The PDK used here is IHP SG13G2 with a modified .lib file: the timing, capacitance and power values were changed, while the .lef, .gds and wire RC files are unchanged. All results below are for the modified .lib, and differ from what the original PDK gives.

<file path="config.mk">
export PLATFORM = ihp-sg13g2
export DESIGN_NAME = param_control_unit
export DESIGN_NICKNAME = d
export VERILOG_FILES = /design/src/rtl/proc_pkg.sv /design/src/rtl/param_control_unit.sv
export SDC_FILE = /design/constraint.sdc
export NUM_CORES = 1
export LEC_CHECK = 0
export ABC_AREA = 1
export BUFFER_PORTS_ARGS = -buffer_cell sg13g2_buf_2
export CORE_AREA = 24 24 121 124
export CTS_CLUSTER_DIAMETER = 120
export DETAILED_ROUTE_END_ITERATION = 10
export DIE_AREA = 0 0 145 148
export LIB_FILES = /design/modified/sg13g2_stdcell_typ_1p20V_25C.lib
export PLACE_DENSITY = 0.65
export SLEW_MARGIN = 10
export SYNTH_ARGS = -nofsm -noshare
export SYNTH_HDL_FRONTEND = slang
export SYNTH_SLANG_ARGS = --single-unit
</file>
<file path="constraint.sdc">
create_clock -name Clk -period 2 [get_ports Clk]
set_input_delay 0.2 -clock Clk [delete_from_list [all_inputs] [get_ports Clk]]
set_output_delay 0.2 -clock Clk [all_outputs]
set_load 0.02 [all_outputs]
</file>
<file path="src/rtl/proc_pkg.sv">
// Shared definitions for the six-instruction processor control unit:
// state encodings, opcode values and ALU select codes.
package proc_pkg;

   // Controller states; encodings are visible on StateOut/NextState
   typedef enum logic [3:0] {
      S_INIT   = 4'd0,
      S_FETCH  = 4'd1,
      S_DECODE = 4'd2,
      S_NOOP   = 4'd3,
      S_LOAD_A = 4'd4,
      S_LOAD_B = 4'd5,
      S_STORE  = 4'd6,
      S_ADD    = 4'd7,
      S_SUB    = 4'd8,
      S_HALT   = 4'd9,
      S_JUMP   = 4'd10,
      S_JMPZ   = 4'd11
   } state_t;

   // Opcodes carried in IR[15:12]; 8..15 are illegal and execute as NOOP
   localparam logic [3:0] OP_NOOP  = 4'd0;
   localparam logic [3:0] OP_STORE = 4'd1;
   localparam logic [3:0] OP_LOAD  = 4'd2;
   localparam logic [3:0] OP_ADD   = 4'd3;
   localparam logic [3:0] OP_SUB   = 4'd4;
   localparam logic [3:0] OP_HALT  = 4'd5;
   localparam logic [3:0] OP_JMP   = 4'd6;
   localparam logic [3:0] OP_JMPZ  = 4'd7;

   // Datapath ALU select codes
   localparam logic [2:0] ALU_PASS = 3'b000;
   localparam logic [2:0] ALU_ADD  = 3'b001;
   localparam logic [2:0] ALU_SUB  = 3'b010;

endpackage

</file>
<file path="src/rtl/param_control_unit.sv">
// Multicycle control unit: fetches from an asynchronous instruction memory,
// decodes, and drives the datapath control bus. Supports JMP/JMPZ, a
// parametrised PC, and an optional single-step gate in FETCH.
module param_control_unit
   import proc_pkg::*;
#(
   parameter int         PC_W      = 8,
   parameter logic [7:0] START_PC  = 8'd0,
   parameter bit         STEP_MODE = 1'b0
) (
   input  logic            Clk,
   input  logic            Reset,
   output logic [PC_W-1:0] im_addr,
   input  logic [15:0]     im_rdata,
   input  logic            rf_zero,
   input  logic            Step,
   output logic [7:0]      D_addr,
   output logic            D_wr,
   output logic            RF_s,
   output logic [3:0]      RF_W_addr,
   output logic            RF_W_en,
   output logic [3:0]      RF_Ra_addr,
   output logic [3:0]      RF_Rb_addr,
   output logic [2:0]      Alu_s0,
   output logic [15:0]     IR_Out,
   output logic [PC_W-1:0] PC_Out,
   output logic [3:0]      StateOut,
   output logic [3:0]      NextState,
   output logic            illegal,
   output logic            halted
);

   localparam logic [PC_W-1:0] PC_ONE   = {{(PC_W-1){1'b0}}, 1'b1};
   localparam logic [PC_W-1:0] PC_RESET = START_PC[PC_W-1:0];

   state_t          state_q, state_d;
   logic [PC_W-1:0] pc_q, pc_d;
   logic [15:0]     ir_q, ir_d;
   logic [PC_W-1:0] jump_target;
   logic            fetch_go;
   logic            d_wr_raw;
   logic            rf_w_en_raw;

   // Jump target bits above PC_W are simply dropped
   assign jump_target = ir_q[PC_W-1:0];
   // Without the step gate, FETCH always completes in one cycle
   assign fetch_go    = (STEP_MODE == 1'b0) || Step;

   // Next-state, PC and IR update logic
   always_comb begin
      state_d = state_q;
      pc_d    = pc_q;
      ir_d    = ir_q;
      case (state_q)
         S_INIT:   state_d = S_FETCH;
         S_FETCH: begin
            if (fetch_go) begin
               ir_d    = im_rdata;
               pc_d    = pc_q + PC_ONE;
               state_d = S_DECODE;
            end
         end
         S_DECODE: begin
            case (ir_q[15:12])
               OP_NOOP:  state_d = S_NOOP;
               OP_STORE: state_d = S_STORE;
               OP_LOAD:  state_d = S_LOAD_A;
               OP_ADD:   state_d = S_ADD;
               OP_SUB:   state_d = S_SUB;
               OP_HALT:  state_d = S_HALT;
               OP_JMP:   state_d = S_JUMP;
               OP_JMPZ:  state_d = S_JMPZ;
               default:  state_d = S_NOOP;
            endcase
         end
         S_LOAD_A: state_d = S_LOAD_B;
         S_JUMP: begin
            pc_d    = jump_target;
            state_d = S_FETCH;
         end
         S_JMPZ: begin
            if (rf_zero) begin
               pc_d = jump_target;
            end
            state_d = S_FETCH;
         end
         S_HALT:   state_d = S_HALT;
         S_NOOP,
         S_LOAD_B,
         S_STORE,
         S_ADD,
         S_SUB:    state_d = S_FETCH;
         default:  state_d = S_INIT;
      endcase
   end

   // Per-state datapath control decode; unlisted controls stay 0
   always_comb begin
      D_addr      = 8'h00;
      d_wr_raw    = 1'b0;
      RF_s        = 1'b0;
      RF_W_addr   = 4'h0;
      rf_w_en_raw = 1'b0;
      RF_Ra_addr  = 4'h0;
      RF_Rb_addr  = 4'h0;
      Alu_s0      = ALU_PASS;
      case (state_q)
         S_STORE: begin
            D_addr     = ir_q[7:0];
            RF_Ra_addr = ir_q[11:8];
            d_wr_raw   = 1'b1;
         end
         S_LOAD_A: begin
            D_addr    = ir_q[11:4];
            RF_s      = 1'b1;
            RF_W_addr = ir_q[3:0];
         end
         S_LOAD_B: begin
            D_addr      = ir_q[11:4];
            RF_s        = 1'b1;
            RF_W_addr   = ir_q[3:0];
            rf_w_en_raw = 1'b1;
         end
         S_ADD: begin
            RF_Ra_addr  = ir_q[11:8];
            RF_Rb_addr  = ir_q[7:4];
            RF_W_addr   = ir_q[3:0];
            rf_w_en_raw = 1'b1;
            Alu_s0      = ALU_ADD;
         end
         S_SUB: begin
            RF_Ra_addr  = ir_q[11:8];
            RF_Rb_addr  = ir_q[7:4];
            RF_W_addr   = ir_q[3:0];
            rf_w_en_raw = 1'b1;
            Alu_s0      = ALU_SUB;
         end
         S_JMPZ: begin
            RF_Ra_addr = ir_q[11:8];
         end
         default: begin
            D_addr = 8'h00;
         end
      endcase
   end

   // Write strobes are gated by Reset so a reset landing mid-STORE or
   // mid-LOAD_B can never commit a write
   assign D_wr      = d_wr_raw && !Reset;
   assign RF_W_en   = rf_w_en_raw && !Reset;

   assign illegal   = (state_q == S_DECODE) && ir_q[15];
   assign halted    = (state_q == S_HALT);
   assign im_addr   = pc_q;
   assign PC_Out    = pc_q;
   assign IR_Out    = ir_q;
   assign StateOut  = state_q;
   assign NextState = state_d;

   // State, PC and IR registers with synchronous reset
   always_ff @(posedge Clk) begin
      if (Reset) begin
         state_q <= S_INIT;
         pc_q    <= PC_RESET;
         ir_q    <= 16'h0000;
      end else begin
         state_q <= state_d;
         pc_q    <= pc_d;
         ir_q    <= ir_d;
      end
   end

endmodule

</file>
<file path="ihp-sg13g2_excerpts/config.mk">
# Excerpt of ihp-sg13g2/config.mk
# A value set with ?= is a default, which the design's own settings replace.
export DONT_USE_CELLS += \
sg13g2_lgcp_1 \
sg13g2_sighold \
sg13g2_slgcp_1 \
sg13g2_dfrbp_2
export IO_PLACER_V ?= Metal2
export IO_PLACER_H ?= Metal3
export MIN_ROUTING_LAYER    ?= Metal2
export MAX_ROUTING_LAYER    ?= Metal5
</file>
<file path="ihp-sg13g2_excerpts/tech.lef">
# Excerpt of ihp-sg13g2/lef/sg13g2_tech.lef
LAYER Metal2
  TYPE ROUTING ;
  DIRECTION VERTICAL ;
  PITCH 0.48 ;
  WIDTH 0.20 ;
END Metal2
LAYER Metal3
  TYPE ROUTING ;
  DIRECTION HORIZONTAL ;
  PITCH 0.42 ;
  WIDTH 0.20 ;
END Metal3
LAYER Metal4
  TYPE ROUTING ;
  DIRECTION VERTICAL ;
  PITCH 0.48 ;
  WIDTH 0.20 ;
END Metal4
LAYER Metal5
  TYPE ROUTING ;
  DIRECTION HORIZONTAL ;
  PITCH 0.42 ;
  WIDTH 0.20 ;
END Metal5
# Excerpt of ihp-sg13g2/lef/sg13g2_stdcell.lef
SITE CoreSite
  CLASS CORE ;
  SIZE 0.48 BY 3.78 ;
END CoreSite
</file>
<file path="ihp-sg13g2_excerpts/setRC.tcl">
# Excerpt of ihp-sg13g2/setRC.tcl
# Resistance in kohm and capacitance in pF, per um of wire. Final timing uses extracted values instead.
set_layer_rc -layer Metal2 -resistance 2.53519E-03 -capacitance 1.69121E-04
set_layer_rc -layer Metal3 -resistance 1.54329E-03 -capacitance 1.82832E-04
set_layer_rc -layer Metal4 -resistance 6.31424E-04 -capacitance 1.66454E-04
set_layer_rc -layer Metal5 -resistance 6.84051E-04 -capacitance 8.57431E-05
set_wire_rc -signal -resistance 2.07259E-03 -capacitance 1.73072E-04
set_wire_rc -clock -resistance 2.48603E-03 -capacitance 1.44812E-04
</file>
<file path="ihp-sg13g2_excerpts/modified/cells.lib">
/* modified .lib (not the original values) */
/* An excerpt, not the whole library; the values are the modified ones that the flow read. It holds,
   for a selection of cell families, the type with the most instances after synthesis of run 1. It
   also covers part of the worst setup path after layout of run 1. Some of that path's arcs have
   their delay table, with only the index points near the path's slews and loads. Where several
   tables fit an arc's edges, the slowest sets its delay; tables that set no delay on this path are
   left out. Further tables are examples, with their first few index points only. Everything else is
   left out. */
/* /design/modified/sg13g2_stdcell_typ_1p20V_25C.lib (modified) */
library (sg13g2_stdcell_typ_1p20V_25C) {
  delay_model : table_lookup;
  capacitive_load_unit (1,pf);
  leakage_power_unit : "1pW";
  time_unit : "1ns";
  voltage_unit : "1V";
  nom_voltage : 1.2;
  power_lut_template (POWER_7x7ds1) {
    variable_1 : input_transition_time;
    variable_2 : total_output_net_capacitance;
  }
  lu_table_template (TIMING_DELAY_7x7ds1) {
    variable_1 : input_net_transition;
    variable_2 : total_output_net_capacitance;
  }
  power_lut_template (passive_POWER_7x1ds1) {
    variable_1 : input_transition_time;
  }
  cell (sg13g2_a21oi_1) {
    area : 9.072;
    cell_leakage_power : 75.5548;
    pin (Y) {
      direction : "output";
      function : "!((A1*A2)+B1)";
      timing () {
        related_pin : "A1";
        timing_sense : negative_unate;
        timing_type : combinational;
        cell_rise (TIMING_DELAY_7x7ds1) {
          index_1 ("0.0186, 0.0966");
          index_2 ("0.001, 0.0234, 0.039");
          values ( \
            "0.0431574, 0.164407, 0.247237", \
            "0.066836, 0.194269, 0.277489" \
          );
        }
      }
      internal_power () {
        related_pin : "B1";
        rise_power (POWER_7x7ds1) {
          index_1 ("0.0186, 0.0966, 0.174");
          index_2 ("0.001, 0.0234");
          values ( \
            "0.00200635, 0.00240666", \
            "0.00195317, 0.00218401", \
            "0.00209094, 0.00211552" \
          );
        }
      }
    }
    pin (A1) {
      direction : "input";
      capacitance : 0.00452088;
    }
    pin (A2) {
      direction : "input";
      capacitance : 0.00457424;
    }
    pin (B1) {
      direction : "input";
      capacitance : 0.00431743;
    }
  }
  cell (sg13g2_and3_1) {
    area : 12.7008;
    cell_leakage_power : 149.595;
    pin (X) {
      direction : "output";
      function : "(A*B*C)";
      timing () {
        related_pin : "A";
        timing_sense : positive_unate;
        timing_type : combinational;
        cell_rise (TIMING_DELAY_7x7ds1) {
          index_1 ("0.0186, 0.0966");
          index_2 ("0.001, 0.0234, 0.039");
          values ( \
            "0.120467, 0.221781, 0.280691", \
            "0.163078, 0.265076, 0.324372" \
          );
        }
      }
    }
    pin (A) {
      direction : "input";
      capacitance : 0.00261179;
    }
    pin (B) {
      direction : "input";
      capacitance : 0.00258984;
    }
    pin (C) {
      direction : "input";
      capacitance : 0.00259815;
    }
  }
  cell (sg13g2_buf_1) {
    area : 7.2576;
    cell_leakage_power : 126.865;
    pin (X) {
      direction : "output";
      function : "A";
    }
    pin (A) {
      direction : "input";
      capacitance : 0.00330455;
    }
  }
  cell (sg13g2_buf_2) {
    area : 9.072;
    pin (X) {
      direction : "output";
      function : "A";
      timing () {
        related_pin : "A";
        timing_sense : positive_unate;
        timing_type : combinational;
        cell_rise (TIMING_DELAY_7x7ds1) {
          index_1 ("0.0966, 0.174");
          index_2 ("0.001, 0.0468, 0.078");
          values ( \
            "0.088833, 0.156487, 0.198018", \
            "0.111846, 0.180908, 0.222502" \
          );
        }
      }
    }
    pin (A) {
      direction : "input";
      capacitance : 0.00382412;
    }
  }
  cell (sg13g2_dfrbpq_1) {
    area : 48.9888;
    cell_leakage_power : 663.671;
    pin (Q) {
      direction : "output";
      function : "IQ";
      timing () {
        related_pin : "CLK";
        timing_sense : non_unate;
        timing_type : rising_edge;
        cell_fall (TIMING_DELAY_7x7ds1) {
          index_1 ("0.0186, 0.0966, 0.174");
          index_2 ("0.0234, 0.039, 0.0648");
          values ( \
            "0.175659, 0.204734, 0.252722", \
            "0.207357, 0.236547, 0.284509", \
            "0.22857, 0.257728, 0.305675" \
          );
        }
      }
    }
    pin (CLK) {
      direction : "input";
      capacitance : 0.00418222;
      internal_power () {
        rise_power (passive_POWER_7x1ds1) {
          index_1 ("0.0186, 0.0966");
          values ( \
            "0.00762229, 0.00735574" \
          );
        }
      }
    }
    pin (D) {
      direction : "input";
      capacitance : 0.00214363;
    }
    pin (RESET_B) {
      direction : "input";
      capacitance : 0.00768086;
    }
    ff (IQ,IQN) {
      clear : "RESET_B'";
      clocked_on : "CLK";
      next_state : "D";
    }
  }
  cell (sg13g2_inv_1) {
    area : 5.4432;
    cell_leakage_power : 76.8639;
    pin (Y) {
      direction : "output";
      function : "!(A)";
      timing () {
        related_pin : "A";
        timing_sense : negative_unate;
        timing_type : combinational;
        cell_fall (TIMING_DELAY_7x7ds1) {
          index_1 ("0.0186, 0.0966, 0.174, 0.3294");
          index_2 ("0.001, 0.0234, 0.039");
          values ( \
            "0.0234629, 0.0851349, 0.125797", \
            "0.0468274, 0.139063, 0.183469", \
            "0.05948, 0.179236, 0.231483", \
            "0.0754824, 0.239351, 0.30675" \
          );
        }
      }
    }
    pin (A) {
      direction : "input";
      capacitance : 0.00332624;
    }
  }
  cell (sg13g2_nand2_1) {
    area : 7.2576;
    cell_leakage_power : 73.121;
    pin (Y) {
      direction : "output";
      function : "!(A*B)";
    }
    pin (A) {
      direction : "input";
      capacitance : 0.00378057;
    }
    pin (B) {
      direction : "input";
      capacitance : 0.00390134;
    }
  }
  cell (sg13g2_nand2_2) {
    area : 10.8864;
    pin (Y) {
      direction : "output";
      function : "!(A*B)";
      timing () {
        related_pin : "A";
        timing_sense : negative_unate;
        timing_type : combinational;
        cell_fall (TIMING_DELAY_7x7ds1) {
          index_1 ("0.0186, 0.0966");
          index_2 ("0.001, 0.0468");
          values ( \
            "0.0333108, 0.154184", \
            "0.058397, 0.203862" \
          );
        }
      }
    }
    pin (A) {
      direction : "input";
      capacitance : 0.00732502;
    }
    pin (B) {
      direction : "input";
      capacitance : 0.0074842;
    }
  }
  cell (sg13g2_nor2_1) {
    area : 7.2576;
    cell_leakage_power : 53.9003;
    pin (Y) {
      direction : "output";
      function : "!(A+B)";
    }
    pin (A) {
      direction : "input";
      capacitance : 0.00419614;
    }
    pin (B) {
      direction : "input";
      capacitance : 0.0040283;
    }
  }
  cell (sg13g2_nor3_1) {
    area : 9.072;
    pin (Y) {
      direction : "output";
      function : "!(A+B+C)";
      timing () {
        related_pin : "C";
        timing_sense : negative_unate;
        timing_type : combinational;
        cell_rise (TIMING_DELAY_7x7ds1) {
          index_1 ("0.0186, 0.0966");
          index_2 ("0.001, 0.0234");
          values ( \
            "0.065964, 0.307084", \
            "0.0959136, 0.342384" \
          );
        }
      }
    }
    pin (A) {
      direction : "input";
      capacitance : 0.00415515;
    }
    pin (B) {
      direction : "input";
      capacitance : 0.00417072;
    }
    pin (C) {
      direction : "input";
      capacitance : 0.00400029;
    }
  }
  cell (sg13g2_o21ai_1) {
    area : 9.072;
    cell_leakage_power : 92.4472;
    pin (Y) {
      direction : "output";
      function : "!((A1+A2)*B1)";
      timing () {
        related_pin : "B1";
        timing_sense : negative_unate;
        timing_type : combinational;
        when : "(!A1 * A2)";
        cell_rise (TIMING_DELAY_7x7ds1) {
          index_1 ("0.0186, 0.0966");
          index_2 ("0.001, 0.0234");
          values ( \
            "0.0225417, 0.0893222", \
            "0.0429931, 0.12664" \
          );
        }
      }
      internal_power () {
        related_pin : "B1";
        rise_power (POWER_7x7ds1) {
          index_1 ("0.0186, 0.0966");
          index_2 ("0.001, 0.0234");
          values ( \
            "0.00112199, 0.00146223", \
            "0.00102038, 0.00130586" \
          );
        }
      }
    }
    pin (A1) {
      direction : "input";
      capacitance : 0.0043493;
    }
    pin (A2) {
      direction : "input";
      capacitance : 0.00430937;
    }
    pin (B1) {
      direction : "input";
      capacitance : 0.00414042;
    }
  }
  cell (sg13g2_or4_1) {
    area : 14.5152;
    cell_leakage_power : 121.627;
    pin (X) {
      direction : "output";
      function : "(A+B+C+D)";
      timing () {
        related_pin : "A";
        timing_sense : positive_unate;
        timing_type : combinational;
        cell_rise (TIMING_DELAY_7x7ds1) {
          index_1 ("0.0186, 0.0966, 0.174");
          index_2 ("0.001, 0.0234");
          values ( \
            "0.0560665, 0.113869", \
            "0.0918229, 0.149498", \
            "0.116531, 0.175231" \
          );
        }
      }
    }
    pin (A) {
      direction : "input";
      capacitance : 0.00380414;
    }
    pin (B) {
      direction : "input";
      capacitance : 0.00367081;
    }
    pin (C) {
      direction : "input";
      capacitance : 0.00362265;
    }
    pin (D) {
      direction : "input";
      capacitance : 0.00350197;
    }
  }
  cell (sg13g2_tiehi) {
    area : 7.2576;
    cell_leakage_power : 73.1633;
    pin (L_HI) {
      direction : "output";
      function : "1";
    }
  }
  cell (sg13g2_xnor2_1) {
    area : 14.5152;
    cell_leakage_power : 245.406;
    pin (Y) {
      direction : "output";
      function : "!(A^B)";
      timing () {
        related_pin : "A";
        timing_sense : non_unate;
        timing_type : combinational;
        cell_rise (TIMING_DELAY_7x7ds1) {
          index_1 ("0.0186, 0.0966, 0.174");
          index_2 ("0.001, 0.0234");
          values ( \
            "0.0451488, 0.154724", \
            "0.0680084, 0.181424", \
            "0.0822092, 0.204485" \
          );
        }
      }
    }
    pin (A) {
      direction : "input";
      capacitance : 0.00590288;
    }
    pin (B) {
      direction : "input";
      capacitance : 0.00534273;
    }
  }
}
</file>
Results with the modified .lib:
# The excerpt's cells in the synthesized netlist of run 1
[synth_cells_by_type]
columns = ["cell_type", "n", "area_um2"]
rows = [
  ["o21ai_1", 37, 335.7],
  ["inv_1", 35, 190.5],
  ["dfrbpq_1", 32, 1567.6],
  ["a21oi_1", 28, 254.0],
  ["nor2_1", 28, 203.2],
  ["nand2_1", 27, 196.0],
  ["buf_1", 16, 116.1],
  ["nor3_1", 3, 27.2],
  ["or4_1", 1, 14.5],
  ["xnor2_1", 1, 14.5],
  ["and3_1", 1, 12.7],
  ["nand2_2", 1, 10.9],
  ["tiehi", 1, 7.3],
  ["other types (12)", 26, 264.9],
  ["all cells", 237, 3215.1],
]

# Worst setup path after layout of run 1, arc by arc
# Extracted parasitics: loads include the wires, and delays are computed at the effective capacitance, not at the whole load.
[layout_path_start]
kind = "register to output"
launch_clk_at_ns = 0.2281
[layout_arcs]
columns = ["cell_type", "pins", "edges", "wire_delay_in_ns", "in_slew_ns", "fanout", "output_load_pF", "cell_delay_ns"]
rows = [
  ["dfrbpq_1", "CLK -> Q", "rise -> fall", 0.0000, 0.0394, 4, 0.0278, 0.1923],
  ["inv_4", "A -> Y", "fall -> rise", 0.0002, 0.0764, 2, 0.0128, 0.0455],
  ["nand2_2", "A -> Y", "rise -> fall", 0.0001, 0.0355, 3, 0.0186, 0.0870],
  ["nor3_1", "C -> Y", "fall -> rise", 0.0001, 0.0842, 2, 0.0103, 0.1930],
  ["inv_1", "A -> Y", "rise -> fall", 0.0000, 0.1991, 2, 0.0089, 0.1069],
  ["o21ai_1", "B1 -> Y", "fall -> rise", 0.0000, 0.0762, 1, 0.0040, 0.0480],
  ["inv_1", "A -> Y", "rise -> fall", 0.0000, 0.0760, 2, 0.0116, 0.0805],
  ["nor2_1", "B -> Y", "fall -> rise", 0.0001, 0.0612, 2, 0.0117, 0.1375],
  ["inv_1", "A -> Y", "rise -> fall", 0.0002, 0.1392, 4, 0.0228, 0.1580],
  ["nor2_1", "B -> Y", "fall -> rise", 0.0003, 0.1200, 1, 0.0090, 0.1390],
  ["buf_2", "A -> X", "rise -> rise", 0.0001, 0.1239, 1, 0.0236, 0.1303],
]
[layout_capture]
arrival_time_ns = 1.5478
required_ns = 1.8000
setup_slack_ns = 0.2522

Results with the modified .lib:
==> out/results.txt, run 1 <==
After legalization and detailed placement, the total HPWL measured 7263 um. Power spread over the standard cell area amounts to 417.7 mW/mm^2. Remaining antenna violation count after routing: 0.

For the length of the first detailed-routing pass in iterations, the log shows 4. Fill cells in the final layout number 568. The final route contains 1763 vias. The maximum vdd ir drop was 3.202 mV. In the layout the commonest cells are sg13g2_buf_2, sg13g2_o21ai_1, sg13g2_inv_1. After detailed routing, the Metal3 layer carries 3783 um of wire. Share of the clock period used by the worst path after layout: 87.39%.

Setup repair after global routing left no endpoint under its margin. At the placement stage, the worst setup path has a slack of 0.4205 ns. The netlist uses 25 different library cells. The internal portion of the total power is 1.070 mW. Of the cells placed in the final design, the portion with a size suffix greater than 1 is 29.13%. The fraction of power spent switching nets is 40.48%, and the horizontal die dimension is 145 um. Headroom to the max-slew limit: 85.81%.

The design received a total of 0 well taps at floorplan. At the worst endpoint, the arrival time is 1.55 ns. The switching power total was 0.7281 mW; the largest fanout on the critical path was 4.

The routed design has 8560 um of wire. TritonCTS built the clock tree. Leaving out fill and tap cells, the most frequent cell in the layout is sg13g2_buf_2. The run gives 0 as the initial antenna violation count. In this run the standard cell core region covers 0.009163 mm^2. The tools report the launching element type of the critical path as a flip-flop. The buffers inserted during post-CTS setup optimization is 0.

Latest clock arrival within the worst-skew pair: 0.23 ns. For the number of hold violations in the final report, the log shows 0. Summed over all failing endpoints, the final setup total negative slack is 0 ns. For the count of mapped cells out of synthesis, the log shows 237. For the DRC violations left, the log shows 0.

First-pass GRT wire length: 12790 um. Setup violations remaining at the end of the flow were counted as 0. The transition at the pin with the smallest max-transition slack was 0.3558 ns; the final estimated routing congestion in global placement was 0.5300.

For the worst setup path, the data required time is 1.80 ns. Number of warnings issued by yosys: 1. The final count of pins violating max slew is 0. The average instance in the mapped netlist occupies 13.57 um^2.

For the max-fanout violation count, the log shows 0. Post-detailed-route wirelength per cell: 23.98 um. After clock tree synthesis, the clock-pin slew on the worst setup and hold paths is 0.04 ns. The kind of critical path was reg -> out. The post-synthesis register bit count was 32.

Via count of the first global-routing pass: 1832. The logs give 46.99% for the utilization after layout and 0 for the max-capacitance violation count. The floorplan step set the die height to 148 um.

For this run, the register share of the synthesized area comes to 48.76%. The total CTS buffers was 9. Between clock sinks in the finished design, the worst skew comes to 0.003160 ns.

The run gives 88 as the I/O pin total. Endpoint type of the worst setup path: a primary output. The tools report the sequential cell fraction of total power as 46.4%.

The area of the mapped netlist came out at 0.003215 mm^2. The clock sink count was 32; the setup slack after layout was 0.2522 ns. The count of standard-cell rows is 25.

The combined flip-flop and latch cell area was 0.001568 mm^2; the final critical path time including I/O delays and setup was 1.748 ns. The number of vias per cell after detailed routing is 4.938, and the multi-input gate area in the final layout is 0.001294 mm^2. During placement, the flow inserted port buffers numbering 85. The die covers 0.02146 mm^2. The deepest clock path buffer count is 2, and the number of levels the H-tree was split into is 3. The number of resized instances in the post-cts repair step is 0, and the cts-stage hold buffer count is 0. Entering global routing, the biggest net connects 9 pins. In the detailed route, the total length drawn on Metal4 is 199 um. The path class of the tightest hold or removal check is in -> reg. The antenna diode count was 0. The flow ran to the end, and the final reports show no timing, DRC or antenna violations. The initial standard-cell utilization of the core came out at 35.09%. The share of total power dissipated in the clock network is 19.1%.

Compared with the post-synthesis result, the final layout area differs by 33.92%. The first routing iteration left 90 violations. In this run the clock root is driven by a sg13g2_buf_4.

The timing-limited maximum frequency is 572.2 MHz, and the overall power of the completed layout is 1.799 mW. For the overall routing resource usage, the log shows 5.492%. The tools report the total routed wire length on the Metal2 layer as 4578 um.

The tools report the part of the total power dissipated in combinational logic as 34.5%. Leakage power of the design: 395.5 nW. Summed over all layers, the global routing overflow is 0. For this run, the post-layout net count is 379.
area by class of cell:
class                           count  area share (%)
Clock buffer                        9           3.034
Inverter                           39           5.183
Multi-Input combinational cell    148           30.05
Sequential cell                    32           36.41
Tie cell                           33           5.563
Timing Repair Buffer               96           19.76
power by group through the flow:
| stage | Combinational (mW) | Clock (mW) | Sequential, mW |
|---|---|---|---|
| after floorplan | 0.337 | 0 | 0.892 |
| after detailed placement | 0.634 | 0 | 0.843 |
| final | 0.621 | 0.343 | 0.834 |
| after global placement | 0.625 | 0 | 0.839 |
| after global routing | 0.688 | 0.383 | 0.852 |
| after CTS | 0.634 | 0.354 | 0.835 |
cell usage after synthesis:
library cell,count,share of area [%]
sg13g2_nand3_1,4,1.1
sg13g2_tielo,1,0.23
sg13g2_nor2_1,28,6.3
sg13g2_a221oi_1,1,0.45
sg13g2_nand2b_2,1,0.45
sg13g2_inv_1,35,5.9
sg13g2_a21oi_1,28,7.9
sg13g2_a21o_1,1,0.40
sg13g2_nand2_1,27,6.1
sg13g2_xnor2_1,1,0.45
sg13g2_nor2_2,2,0.68
sg13g2_tiehi,1,0.23
sg13g2_nand2_2,1,0.34
sg13g2_nor3_2,2,1.0
sg13g2_and3_1,1,0.40
sg13g2_o21ai_1,37,10
sg13g2_nor3_1,3,0.85
sg13g2_dfrbpq_1,32,49
sg13g2_inv_2,3,0.68
sg13g2_nor2b_1,6,1.7
sg13g2_a22oi_1,1,0.34
sg13g2_buf_1,16,3.6
sg13g2_or4_1,1,0.45
sg13g2_nand2b_1,3,0.85
sg13g2_inv_4,1,0.34
final timing paths:
| path | slack, ns | end | startpoint | cells past startpoint |
|---|---|---|---|---|
| setup / recovery | 0.25 | RF_Rb_addr[0] | StateOut[2] | 10 |
| hold / removal | 0.16 | IR_Out[3] | im_rdata[3] | 3 |
| hold reg to reg | 0.30 | IR_Out[10] | IR_Out[10] | 2 |
| setup reg to reg | 0.43 | flip-flop | StateOut[0] | 9 |
layer usage:
layer   up-vias  share of wire, %  global-route usage (%)
Metal5        -                 0                       0
Metal4        0               2.3                       0
Metal3       31                44                   8.712
Metal2      748                53                   13.91
Metal1      984                 -                       -
worst max-delay path, cell delays in order, from the launching register on:
cell and delay [ns]:
sg13g2_dfrbpq_1 0.19, sg13g2_inv_4 0.05, sg13g2_nand2_2 0.09, sg13g2_nor3_1 0.19
sg13g2_inv_1 0.11, sg13g2_o21ai_1 0.05, sg13g2_inv_1 0.08, sg13g2_nor2_1 0.14
sg13g2_inv_1 0.16, sg13g2_nor2_1 0.14, sg13g2_buf_2 0.13
per-stage QoR:
| stage | std cells | hold WS (ns) | cell area (um^2) |
|---|---|---|---|
| finish | 357 | 0.1613 | 4306 |
| global route | 357 | 0.1489 | 4306 |
| floorplan | 268 | 0.2768 | 3440 |
| global placement | 348 | 0.2904 | 4175 |
| CTS | 357 | 0.1525 | 4306 |
| detailed placement | 348 | 0.2926 | 4175 |
kinds of logic after synthesis:
| family | Yosys count | share of synthesized area [%] |
|---|---|---|
| other | 2 | 0.4515 |
| AO/OA/AOI/OAI | 68 | 19.53 |
| flip-flops | 32 | 48.76 |
| XOR/XNOR | 1 | 0.4515 |
| buffers and inverters | 55 | 10.55 |
| AND/OR/NAND/NOR | 79 | 20.26 |
No activity file was read; power rests on OpenSTA's default activity.
==> inputs of run 2 (changes only) <==
--- a/config.mk
+++ b/config.mk
@@ -13,6 +13,7 @@
 export DIE_AREA = 0 0 145 148
 export LIB_FILES = /design/modified/sg13g2_stdcell_typ_1p20V_25C.lib
 export PLACE_DENSITY = 0.65
+export RECOVER_POWER = 100
 export SLEW_MARGIN = 10
 export SYNTH_ARGS = -nofsm -noshare
 export SYNTH_HDL_FRONTEND = slang
Results with the modified .lib:
==> out/results.txt, run 2 (synthesis gave the netlist of run 1 again) <==
The cell area power density was 421.1 mW/mm^2. Detailed routing inserted a total of 1787 vias. The initial detailed-routing violation count came out at 79. Of the cells placed in the final design, the portion with a size suffix greater than 1 is 9.524%. Together, buffers and inverters on the worst path number 4. The number of hold violations in the final report was 0; the vertical die dimension was 148 um. Number of nets in the final layout: 379.

The logs give 9 for the total CTS buffers and 0 for the cts-stage hold buffer count. Summed over all failing endpoints, the final setup total negative slack is 0 ns. After detailed routing, the Metal3 layer carries 3820 um of wire.

The max-fanout violation count is 0, and the final routed wirelength across all metal layers is 8524 um. Along the worst path, the maximum fanout reaches 8. Entering global routing, the biggest net connects 9 pins. The initial antenna violation count was 0. In this run the worst hold path is classified as in -> reg. At the pin with the least slew margin, the transition time is 0.3568 ns. In the routed layout, each cell is associated on average with a via count of 5.006. The flow ran to the end, and the final reports show no timing, DRC or antenna violations. The final count of pins violating max slew is 0, and the well tap count is 0.

The kind of cell with the highest combined delay along the critical path is buffers and inverters. The launching element type of the critical path is a flip-flop. The leakage power of the design is 393.2 nW, and the minimum setup slack after placement is 0.4205 ns.

The number of setup buffers added after CTS is 0. The logs give 0.2140 ns for the setup slack after layout and 0 for the final count of negative-setup-slack endpoints. The tree is rooted in a sg13g2_buf_4. The total routed wire length on the Metal2 layer is 4528 um.

For the max-capacitance violation count, the log shows 0. Leaving out fill and tap cells, the most frequent cells in the layout are sg13g2_buf_1, sg13g2_inv_1, sg13g2_o21ai_1. The count of nets left with antenna violations once routing finished came out at 0. After detailed routing, the average wire length per cell comes to 23.88 um. The tools report the final setup skew as 0.003417 ns. The critical path goes through inv_1, nor2_2, nand2b_2, buf_1, inv_1, nor2_1, a22oi_1, buf_2.

TritonCTS built the clock tree. Counting every sink on the clock net gives 32. The timing-limited maximum frequency was 559.9 MHz; the core box area was 0.009163 mm^2.

Measured against its own limit, the worst slew margin works out to 85.77%. Row generation in the floorplan step produced 25 rows. In the finished design, the share of the clock period the worst path needs comes to 89.30%. Detailed placement ended at an HPWL of 7263 um. For this run the aggregate overflow at the end of global routing stands at 0.

The worst path in the final design needs a cycle of 1.786 ns, including I/O delays and setup. The antenna diode count was 0. The number of resized instances in the post-cts repair step is 0. The floorplan step defined a die boundary enclosing 0.02146 mm^2. The H-tree generated during clock tree synthesis spans 3 levels. Clock latency on the worst-skew pair, taken at its later pin, is 0.23 ns.

Among all stages on the critical path, the largest delay is contributed by sg13g2_nand2b_2. From synthesis to final layout, the design area changed by 29.63%. Among the stages of the critical path, the cell type that occurs most often is sg13g2_inv_1.

For this configuration, the core starts out at a cell density of 35.09%. The horizontal die dimension is 145 um, and the number of buffers inserted by port buffering is 85. For this run, design rule violations remaining after detail routing come to 0. The tools report the final estimated routing congestion in global placement as 0.5300.

The clock passes through at most 2 buffers. The clock transition time at the flip-flop clock pins of the worst setup and hold paths was 0.04 ns; the peak per-stage delay on the critical path was 0.22 ns. For this run, the total global-route usage over all layers was measured as 5.492%.

The kind of critical path is reg -> out. For the endpoint arrival time on the critical path, the log shows 1.59 ns. The most common cell after layout, fill and taps aside was sg13g2_buf_1. First-pass GRT wire length: 12790 um. The endpoint type of the worst setup path was a primary output. Setup repair after global routing left no endpoint under its margin. The Metal4 routed wirelength was 175 um; the required arrival time at the worst endpoint was 1.80 ns. For the via count of the first global-routing pass, the log shows 1832. VDD sags by at most 3.049 mV. Before antenna repair, the detailed router went through 4 iterations. For this design the top-level I/O count stands at 88.
==> run 2: changes by cell type in the layout (fill, tap and decap cells not counted) <==
cell and delta:
sg13g2_buf_1 +66, sg13g2_buf_2 -66, sg13g2_inv_1 +2, sg13g2_inv_2 -2, sg13g2_nor3_1 +2, sg13g2_nor3_2 -2
==> run 2: through the flow <==
stage / cells / power, mW / utilization [%] / hold slack, ns / cell area [um^2]
after floorplan: 268 / 1.229 / - / 0.2768 / 3440
after global placement: 348 / 1.464 / 45.56 / 0.2904 / 4175
after detailed placement: 348 / 1.476 / 45.56 / 0.2926 / 4175
after CTS: 357 / 1.824 / 46.99 / 0.1525 / 4306
after global routing: 357 / 1.884 / 45.49 / 0.1489 / 4168
final: 357 / 1.755 / 45.49 / 0.1646 / 4168
==> run 2: worst reg2reg max path: cells and delay by family (launching register included) <==
kind	cells	stage delay [ns]
and+or+nand+nor	6	0.99
DFF	1	0.20
buffers and inverters	3	0.47
==> run 2: per-layer routing <==
layer / track usage (%) / up-vias / part of all wire (%)
Metal5: 0 / - / 0
Metal4: 0 / 0 / 2.1
Metal3: 8.712 / 21 / 45
Metal2: 13.91 / 781 / 53
Metal1: - / 985 / -
==> run 2: final timing paths <==
path / start / cells after the start / slack (ns) / to
setup / recovery: StateOut[0] / 8 / 0.21 / NextState[1]
hold / removal: im_rdata[3] / 3 / 0.16 / IR_Out[3]
setup reg to reg: StateOut[0] / 9 / 0.24 / flip-flop
hold reg to reg: IR_Out[8] / 2 / 0.30 / IR_Out[8]
==> run 2: area by class of cell <==
type / count / area (um^2)
Fill cell: 604 / 4995
Multi-Input combinational cell: 148 / 1279
Inverter: 39 / 219.5
Tie cell: 33 / 239.5
Timing Repair Buffer: 96 / 731.2
Sequential cell: 32 / 1568
Clock buffer: 9 / 130.6
==> run 2: report_power, final <==
group	internal [mW]	switching, mW
clock	0.150	0.190
sequential	0.748	0.0825
combinational	0.141	0.443
total	1.04	0.715
==> inputs of run 3 (changes only) <==
--- a/config.mk
+++ b/config.mk
@@ -7,12 +7,14 @@
 export LEC_CHECK = 0
 export ABC_AREA = 1
 export BUFFER_PORTS_ARGS = -buffer_cell sg13g2_buf_2
+export CELL_PAD_IN_SITES_DETAIL_PLACEMENT = 1
+export CELL_PAD_IN_SITES_GLOBAL_PLACEMENT = 1
 export CORE_AREA = 24 24 121 124
 export CTS_CLUSTER_DIAMETER = 120
 export DETAILED_ROUTE_END_ITERATION = 10
 export DIE_AREA = 0 0 145 148
 export LIB_FILES = /design/modified/sg13g2_stdcell_typ_1p20V_25C.lib
-export PLACE_DENSITY = 0.65
+export PLACE_DENSITY = 0.83
 export RECOVER_POWER = 100
 export SLEW_MARGIN = 10
 export SYNTH_ARGS = -nofsm -noshare
Results with the modified .lib:
==> out/results.txt, run 3 (synthesis gave the netlist of run 1 again) <==
The run finished with clean final reports. The number of hold violations in the final report was 0; the utilization after layout was 45.66%. Entering global routing, the biggest net connects 9 pins. After detailed placement, the total cell area comes to 0.004189 mm^2.

The routed design has 9375 um of wire. Dividing the detail-routed via count by the number of cells gives 5.003. Most common cell after layout, fill and taps aside: sg13g2_buf_1. The tools report the total number of vias as 1796. Across the run, the number of max-cap violations was 0.

Summing all non-filler instances in the final layout gives an area of 0.004184 mm^2. The final count of pins violating max slew is 0, and the number of levels the H-tree was split into is 3. Count of standard-cell rows: 25. Static timing analysis puts the maximum clock frequency at 556.8 MHz.

The DRC violations left was 0; the number of buffers inserted by port buffering was 85. Across the VDD grid, the largest voltage drop is 4.682 mV. The worst setup path is launched from a flip-flop.

During I/O placement, the number of pins put on the boundary was 88. The post-detailed-route wirelength per cell is 26.11 um. The floorplan step defined a core boundary enclosing 0.009163 mm^2.

The deepest clock path buffer count was 2. The tree is rooted in a sg13g2_buf_4. The worst setup path is of the reg -> out kind. The critical path goes through inv_2, nor2_1, nand2b_1, buf_1, inv_1, nor2_1, a22oi_1, buf_2. For the worst setup path, the data arrival time is 1.60 ns. The final estimated routing congestion in global placement was 0.5525.

Remaining antenna violation count after routing: 0. The transition at the pin with the smallest max-transition slack came out at 0.3510 ns. For this configuration, the core starts out at a cell density of 35.09%. 0 antenna diodes ended up in the layout.

The floorplan step set the die width to 145 um. The max-fanout violation count was 0. Summed over all nets, the switching power comes to 0.7355 mW. Among all stages on the critical path, the largest delay is contributed by sg13g2_nand2b_1. The peak per-stage delay on the critical path is 0.23 ns, and the remaining global-route overflow is 0. Buffers inserted during clock tree synthesis total 9. The HPWL after detailed placement is 7961 um.

The fraction of power consumed by the clock network is 19.6%, and the sequential cell fraction of total power is 46.8%. The run gives 6.137% as the overall routing resource usage. On the final layout, the worst clock skew is 0.005352 ns. The area growth from synthesis to layout is 30.14%. Final critical path time including I/O delays and setup: 1.796 ns. The tree built by TritonCTS fans out to 32 sinks. The cell that appears most often on the critical path is sg13g2_nor2_1. Buffers inserted to repair hold after CTS numbered 0. Number of resized instances in the post-cts repair step: 0. Share of layout cells above drive strength 1: 9.749%. The tools report the length of the first detailed-routing pass in iterations as 5. The run gives 14260 um as the first-pass GRT wire length. The setup total negative slack is 0 ns, and the worst hold slack is 0.1638 ns.

The tools report the part of the total power dissipated in combinational logic as 33.6%. The required arrival time at the worst endpoint was 1.80 ns; the latest clock arrival within the worst-skew pair was 0.23 ns. Post-CTS timing repair inserted 0 buffers for setup.

The class of the most critical hold timing path is in -> reg. The die covers 0.02146 mm^2. In this run the static leakage power is 348.6 nW. The vertical die dimension came out at 148 um. The run gives 119 as the initial detailed-routing violation count. Setup repair after global routing left no endpoint under its margin. The run gives 1.777 mW as the overall power of the completed layout. The worst pin sits at a relative slew slack of 86.00%.

Of all nets on the critical path, the largest fanout is 7. Of the total power, the share spent switching nets is 41.40%. The well tap count is 0. The worst setup path is captured at a primary output. Via count of the first global-routing pass: 1967. The final layout contains 381 nets. Internal power component: 1.041 mW.

The clock transition time at the flip-flop clock pins of the worst setup and hold paths is 0.04 ns, and the register-to-register path setup slack is 0.25 ns. Setup violations remaining at the end of the flow were counted as 0. The initial antenna violation count was 0; the cell area power density was 424.7 mW/mm^2. TritonCTS built the clock tree. The worst path uses 89.79% of the clock period. The top cell types in the final layout, fill and taps aside, are sg13g2_buf_1, sg13g2_o21ai_1, sg13g2_inv_1.
==> run 3: per-stage QoR <==
stage | worst slack [ns] | instances
floorplan | 0.4628 | 268
global placement | 0.4849 | 350
detailed placement | 0.4577 | 350
CTS | 0.2108 | 359
global route | 0.01980 | 359
finish | 0.2042 | 359
==> run 3: metal layers <==
| layer | GRT usage, % | vias to the layer above | wire length, um |
|---|---|---|---|
| Metal1 | - | 990 | - |
| Metal2 | 16.09 | 777 | 5223 |
| Metal3 | 9.277 | 29 | 3961 |
| Metal4 | 0.06470 | 0 | 189 |
| Metal5 | 0 | - | 0 |
==> run 3: worst max-delay path, delay by kind of cell (launching register included) <==
kind | cells | cell delay [ns]
buf+inv | 4 | 0.54
simple gates | 3 | 0.51
flops | 1 | 0.21
compound gates | 1 | 0.11
==> run 3: worst paths after layout <==
kind,start,to,cells after the start
max,StateOut[0],NextState[1],8
min reg2reg,IR_Out[11],IR_Out[11],2
max reg2reg,StateOut[0],PC_Out[7],10
min,im_rdata[7],IR_Out[7],3
==> run 3: final cells by class <==
cell class,count,area (um^2)
Clock buffer,9,130.6
Fill cell,743,4979
Inverter,39,221.4
Multi-Input combinational cell,148,1277
Sequential cell,32,1568
Tie cell,33,239.5
Timing Repair Buffer,98,747.5
==> run 3: power by group through the flow <==
stage               registers [mW]  logic [mW]  clock network (mW)
floorplan                    0.892       0.337                   0
global placement             0.837       0.629                   0
detailed placement           0.843       0.646                   0
CTS                          0.836       0.649               0.354
global route                 0.848       0.676               0.383
finish                       0.832       0.597               0.348
